===== src/rtl/side_buffer.sv =====
// side_buffer: holds flits that lost port allocation and re-injects the oldest
// one whenever the router stage reports an empty slot. A starvation counter
// raises redirect when the head flit stays blocked for too long.
module side_buffer #(
   parameter int WIDTH     = 64,
   parameter int DEPTH     = 4,
   parameter int STARVE_TH = 8,
   localparam int AW       = (DEPTH > 1) ? $clog2(DEPTH) : 1,
   localparam int CW       = $clog2(DEPTH + 1)
) (
   input  logic             clk,
   input  logic             reset,
   input  logic             in_valid,
   input  logic [WIDTH-1:0] in_flit,
   output logic             in_ready,
   input  logic             slot_free,
   output logic             out_valid,
   output logic [WIDTH-1:0] out_flit,
   output logic             redirect,
   output logic [CW-1:0]    count,
   output logic             drop_err
);

   logic [WIDTH-1:0] mem [DEPTH];

   logic [AW-1:0] wp_q, wp_d;
   logic [AW-1:0] rp_q, rp_d;
   logic [CW-1:0] count_q, count_d;
   logic [7:0]    scnt_q, scnt_d;
   logic          drop_err_q, drop_err_d;
   logic          push, pop;

   // Status flags come straight from registered state, so no input reaches
   // an output combinationally (and a fresh push is never bypassed).
   assign in_ready  = (count_q != CW'(DEPTH));
   assign out_valid = (count_q != '0);
   assign out_flit  = mem[rp_q];
   assign redirect  = (scnt_q == 8'(STARVE_TH));
   assign count     = count_q;
   assign drop_err  = drop_err_q;

   // Next-state for pointers, occupancy, starvation counter and drop flag.
   always_comb begin
      push       = in_valid & in_ready;
      pop        = out_valid & slot_free;
      wp_d       = push ? wp_q + AW'(1) : wp_q;
      rp_d       = pop  ? rp_q + AW'(1) : rp_q;
      count_d    = count_q + CW'(push) - CW'(pop);
      drop_err_d = drop_err_q | (in_valid & ~in_ready);
      scnt_d     = scnt_q;
      if (pop || (count_q == '0))
         scnt_d = '0;
      else if (!slot_free && (scnt_q != 8'(STARVE_TH)))
         scnt_d = scnt_q + 8'd1;
   end

   // Control state; synchronous reset discards everything buffered.
   always_ff @(posedge clk) begin
      if (reset) begin
         wp_q       <= '0;
         rp_q       <= '0;
         count_q    <= '0;
         scnt_q     <= '0;
         drop_err_q <= 1'b0;
      end else begin
         wp_q       <= wp_d;
         rp_q       <= rp_d;
         count_q    <= count_d;
         scnt_q     <= scnt_d;
         drop_err_q <= drop_err_d;
      end
   end

   // Flit storage is intentionally left unreset; count gates its visibility.
   always_ff @(posedge clk) begin
      if (!reset && push)
         mem[wp_q] <= in_flit;
   end

endmodule


===== config.mk =====
export PLATFORM = asap7
export DESIGN_NAME = side_buffer
export DESIGN_NICKNAME = d
export VERILOG_FILES = /design/src/rtl/side_buffer.sv
export SDC_FILE = /design/constraint.sdc
export NUM_CORES = 1
export LEC_CHECK = 0
export BUFFER_PORTS_ARGS = -buffer_cell BUFx2_ASAP7_75t_R
export CORE_ASPECT_RATIO = 1.75
export CORE_MARGIN = 1
export CORE_UTILIZATION = 55
export CORNER = BC
export DETAILED_ROUTE_END_ITERATION = 10
export PLACE_DENSITY = 0.8
export SLEW_MARGIN = 5
export SYNTH_ARGS = -nofsm -noshare
export SYNTH_HDL_FRONTEND = slang
export SYNTH_SLANG_ARGS = --single-unit

===== constraint.sdc =====
# times in ps, capacitances in fF
create_clock -name clk -period 655 [get_ports clk]
set_clock_uncertainty 10 [all_clocks]
set_input_delay 98.25 -clock clk [delete_from_list [all_inputs] [get_ports clk]]
set_output_delay 98.25 -clock clk [all_outputs]
set_load 2 [all_outputs]

==> impl_results.md, run 1 <==
* Final Cycle Share at 0.712
* Final number of hold-violating endpoints at 0
* Max clock buf depth at 3
* M3 usage at 0.221
* M2 global-route usage at 0.230
* Worst Hold Depth at 2
* Setup WS post-layout at 189 ps
* First-pass GRT wire length at 5650 um
* Min Hold Slack at 34.6 ps
* Vias in the first global route at 11.5k
* # rows at 89
* Asr flop ratio synth at 0
* Sequential power share at 0.442
* Hold buffer count at cts at 0
* HP Class: register to register
* Largest net degree at the start of global routing at 84
* Post-synth top area share at 0.432
* Syn Inst Count at 1,432
* Most Crowded Layer GR: M2
* CTS tree: done
* Max_cap viols at 0
* Initial DRC Count at 293
* Die Width at 15.9 um
* Via Count at 12.2k
* Dpl cells at 1,637
* Post-CTS Setup Bufs at 0
* Upper clock frequency limit at 2150 MHz
* Worst reg2reg path depth at 5
* Final ANT Viol Nets at 0
* RSZ-0062 raised after global routing: false
* Mean Syn Cell Area at 0.129 sq um
* Top-count cell post-synth: DFFHQNx1
* Sw Pwr at 1.04 mW
* Net Sw Frac at 0.321
* First-pass iteration count of the detailed router at 4
* Worst EP required at 547 ps
* Die Span Y at 26.3 um
* Register bit count reported by yosys at between 200 and 300
* Net Count, Synth at 1,501
* Total chip power at 3.23 mW
* Setup TNS at 0 ps
* Worst skew pair latency at 64 ps
* Synth unique cells at 31
* M3 WL post-DR at 1880 um
* M4 Wirelength at 386 um
* Ys flop type: DFFHQNx1
* Synthesis Warnings at 1
* Port buffer count at ~140
* Clock sinks at roughly 270
* Residual DRC at 0
* Worst-Margin Slew at 207 ps
* GRT overflow at 0
* Critical path, cell by cell: BUFx6f, OA211x2, AO21x1, BUFx2
* Clock share of power at 0.132
* Routed WL per cell at 2.18 um
* Place WS at 278 ps
* Root Driver: BUFx8
* Slew Limit Fails at 0
* CP Max Fanout at 81
* Wirelength, routed at approximately 3600 um
* Slowest stage delay, CP at 112 ps
* Largest cells by area after synthesis: DFFHQNx1 (43%), AO21x1 (12%), AOI21x1 (8.1%), OA21x2 (7.2%), NAND2x1 (6.4%)
* Final Setup Violations at 0
* M4 Track Usage GR at 0.0263
* Ant diodes at 0
* Startpoint types: register
* Final min period at 466 ps
* Post-DP HPWL at 2160 um
* Register area share after synthesis at 0.432
* Total GRT Usage at 0.103
* Initial core utilization at 0.557
* CP arrival at ~360 ps
* RePlAce Congestion at 0.548
* Leak at 108 nW
* Synth Cell Area at 185 sq um
* P_int at between 2 and 2.5 mW
* Area after DPL at approximately 190 sq um
* Core Box Area at 332 sq um
* Power Density at 16,500 nW/um^2
* Commonest cells post-synth: DFFHQNx1 (274), AO21x1 (247), INVx1 (137)
* Max transition margin at 0.352
* Gate power share at 0.427
* Share of layout cells above drive strength 1 at 0.273
* Crit end category: output pin
* Vias per inst at 7.38
* Die area at ~420 sq um
* I/O Pins at ~140
* Outcome: completed
* Nets at between 1.5k and 2k
* H-tree level count at 1
* Util after Layout at 0.588
* R2R Setup Slk at about 300 ps
* Non-filler instance count after layout at 1,659
* Num CTS Buffers at 14
* Slowest CP cell: DFFHQNx3
* M2 Wirelength at 1280 um
* Layout area overhead at 5.53%
* CP Class: register to output pin
* CTS resizes at 0
* Max VDD drop at 3.99 mV
* Largest area contributor in the netlist: DFFHQNx1
* Reg clk slew, reported paths at 18 ps
* Final instance area at 195 sq um
cells in the final DEF, fill, tap and decap left out, types with 2 or more instances in the layout:
| cell | instances |
|---|---|
| AOI21x1 | 128 |
| BUFx6f | 5 |
| AND3x1 | 10 |
| AO21x1 | 247 |
| BUFx3 | 6 |
| NOR2x1 | 67 |
| BUFx2 | 141 |
| AND2x4 | 3 |
| AND4x1 | 2 |
| OAI21x1 | 3 |
| AO21x2 | 10 |
| XOR2x2 | 3 |
| NAND2x1 | 135 |
| BUFx4f | 3 |
| XNOR2x2 | 4 |
| OR2x2 | 4 |
| DFFHQNx1 | 273 |
| INVx1 | 136 |
| BUFx16f | 12 |
| OR3x1 | 69 |
| AND2x2 | 6 |
| OA21x2 | 130 |
| BUFx8 | 3 |
| OA211x2 | 68 |
state kept, by name, indices dropped and copies added (netlist names), named ones only:
register / flops
scnt_q: 8
rp_q: 2
wp_q: 2
drop_err: 1
count: 3
mem: 256
metal layers:
metal / vias up / share of wire
M7: - / 0
M6: 0 / 0
M5: 0 / 0.022
M4: 70 / 0.11
M3: 653 / 0.52
M2: 6640 / 0.35
M1: 4873 / -
power by group through the flow:
stage,Clock [mW],Combinational (mW),Sequential [mW]
3_5_place_dp,0,1.38,1.45
4_1_cts,0.426,1.38,1.43
3_3_place_gp,0,1.36,1.45
2_1_floorplan,0,1.20,1.42
6_report,0.425,1.38,1.43
5_1_grt,0.442,1.45,1.44
logic make-up (layout without fill, tap and decap cells):
family                   count (synthesis)  after routing  share of synthesized area
AO/OA/AOI/OAI                          587            587                      0.320
XOR/XNOR                                 7              7                    0.00607
adder cells (fa/ha/maj)                  1              1                    0.00110
buffers and inverters                  260            309                     0.0953
flip-flops                             274            274                      0.432
AND/OR/NAND/NOR                        303            303                      0.145
worst paths after layout:
kind | start | end
worst max register to register | count[1] | mem[2][62]
worst min-delay path | rp_q[0] | register
worst max-delay path | register | out_flit[28]
worst min register to register | rp_q[0] | register
final cells by class:
| class | instances | area (sq um) |
|---|---|---|
| Clock buffer | 22 | 5.18 |
| Inverter | 138 | 6.08 |
| Fill cell | 1741 | 137 |
| Tap cell | 178 | 5.19 |
| Timing Repair Buffer | 149 | 11.3 |
| Sequential cell | 274 | 79.9 |
| Multi-Input combinational cell | 898 | 87.6 |
critical path, delay by kind of cell (launching register included):
family                 cells  cell delay (ps)
flip-flops                 1              112
buffers and inverters      2               69
AO/OA/AOI/OAI              2               59
(Power assumes the default switching activity.)
==> run 2, diff against run 1 <==
Clock period 655 ps to 487 ps, I/O delays scaled along.
==> impl_results.md, run 2 (synthesis gave the netlist of run 1 again) <==
* Max FFs per register at 256
* Critical path, cell by cell: BUFx3, OA211x2, AO21x1, BUFx2
* Total GRT Usage at 0.107
* Largest Register: mem
* Share of layout cells above drive strength 1 at 0.280
* CP arrival at ~300 ps
* Largest net degree at the start of global routing at 66
* Sw Pwr at 1.41 mW
* Port buffer count at 138
* Post-CTS Setup Bufs at 0
* Initial DRC Count at 310
* R2R Setup Slk at 201 ps
* P_int at 2.98 mW
* Max VDD drop at 5.67 mV
* Worst reg2reg path depth at 5
* Final number of hold-violating endpoints at 0
* Clock share of power at 0.138
* Slew Limit Fails at 0
* RePlAce Congestion at 0.553
* HP Class: input pin to register
* Post-DP HPWL at 2280 um
* Max transition margin at 0.380
* CTS tree: done
* Vias in the first global route at 11.6k
* Die Span Y at ~26 um
* Most frequent cells in the layout: DFFHQNx1 (273), AO21x1 (247), BUFx2 (142)
* Slowest CP cell: DFFHQNx3
* Reg clk slew, reported paths at 20 ps
* Worst Hold End: mem[1][61]
* Vias per inst at roughly 7.5
* Routed WL per cell at 2.22 um
* Residual DRC at 0
* Sequential power share at 0.439
* First-pass GRT wire length at 5850 um
* GRT overflow at 0
* Core Box Area at 332 sq um
* Reg2reg start: count[1]
* # fillers at 1,727
* Worst Hold Depth at 2
* Layout area overhead at 6.37%
* Max clock buf depth at 3
* Nets at 1,555
* Hold buffer count at cts at 0
* Final Setup Violations at 0
* Final min period at 390 ps
* Setup TNS at 0 ps
* # rows at slightly below 90
* R2r endpoint: wp_q[1]
* Via Count at 12.5k
* CP Class: register to output pin
* Root Driver: BUFx8
* CTS resizes at 0
* H-tree level count at 1
* Area after DPL at 191 sq um
* Final Cycle Share at 0.801
* Ant diodes at 0
* Commonest non-fill, non-tap cell in the layout: DFFHQNx1
* CP Max Fanout at 65
* Final ANT Viol Nets at 0
* First-pass iteration count of the detailed router at 4
* Power Density at about 22,000 nW/um^2
* I/O Pins at 139
* Worst-Margin Slew at 198 ps
* Wirelength, routed at 3720 um
* Crit end category: output pin
* Die area at approximately 420 sq um
* RSZ-0062 raised after global routing: false
* Max_cap viols at 0
* CP bufs+invs at 2
* Outcome: completed
* Startpoint types: register
* Net Sw Frac at 0.321
* Seq. cell area at 79.9 sq um
* Cell family with most CP delay: flip-flops
* Initial core utilization at 0.557
* Worst skew pair latency at 64 ps
* Gate power share at 0.422
* Leak at approximately 110 nW
* Num CTS Buffers at 14
* Worst EP required at between 400 and 500 ps
* Min-delay src: in_flit[61]
* Final instance area at between 150 and 200 sq um
* Multi-input gate area at 87.6 sq um
* Die Width at 15.9 um
* Upper clock frequency limit at 2560 MHz
* Clock sinks at roughly 270
* Slowest stage delay, CP at ~110 ps
[run 2: worst register-to-register path: stages (launching register included)]
cell      delay [ps]
DFFHQNx1          60
NAND2x2           25
OA211x2           63
BUFx6f            63
XNOR2x2           41
AND2x2            14
[run 2: stage by stage]
stage	hold WS, ps	total power [mW]	setup slack, ps	util	cells
floorplan	35.1	3.53	257	-	1432
global placement	36.0	3.80	172	0.575	1648
detailed placement	36.0	3.82	169	0.575	1648
CTS	12.5	4.41	102	0.593	1672
global route	11.4	4.53	89.4	0.593	1672
finish	13.2	4.39	97.0	0.593	1672
[run 2: cell type report]
class / instances / share of cell area
clock inverters: 2 / 0.000741
well taps: 178 / 0.0264
flip-flops and latches: 274 / 0.406
inverters: 138 / 0.0309
multi-input cells: 898 / 0.445
repair buffers: 160 / 0.0627
clock buffers: 22 / 0.0283
[run 2: power by group through the flow]
| stage | registers [mW] | clock network, mW | logic [mW] |
|---|---|---|---|
| floorplan | 1.92 | 0 | 1.62 |
| CTS | 1.93 | 0.612 | 1.86 |
| global placement | 1.96 | 0 | 1.84 |
| finish | 1.93 | 0.608 | 1.85 |
| detailed placement | 1.97 | 0 | 1.85 |
| global route | 1.95 | 0.634 | 1.94 |
[run 2: how the worst max path moves through the flow]
stage / startpoint / endpoint / slack [ps] / depth (start not counted)
finish: register / out_flit[40] / 97 / 4
global route: register / out_flit[39] / 89 / 5
CTS: register / out_flit[40] / 102 / 5
detailed placement: register / out_flit[40] / 169 / 5
global placement: register / out_flit[38] / 172 / 5
floorplan: register / out_flit[10] / 257 / 6
[run 2: routing by layer]
| metal | routed length, um | GRT usage |
|---|---|---|
| M7 | 0 | 0 |
| M3 | 1940 | 0.232 |
| M6 | 0 | 0 |
| M2 | 1310 | 0.242 |
| M5 | 77 | 0.0193 |
| M4 | 389 | 0.0230 |
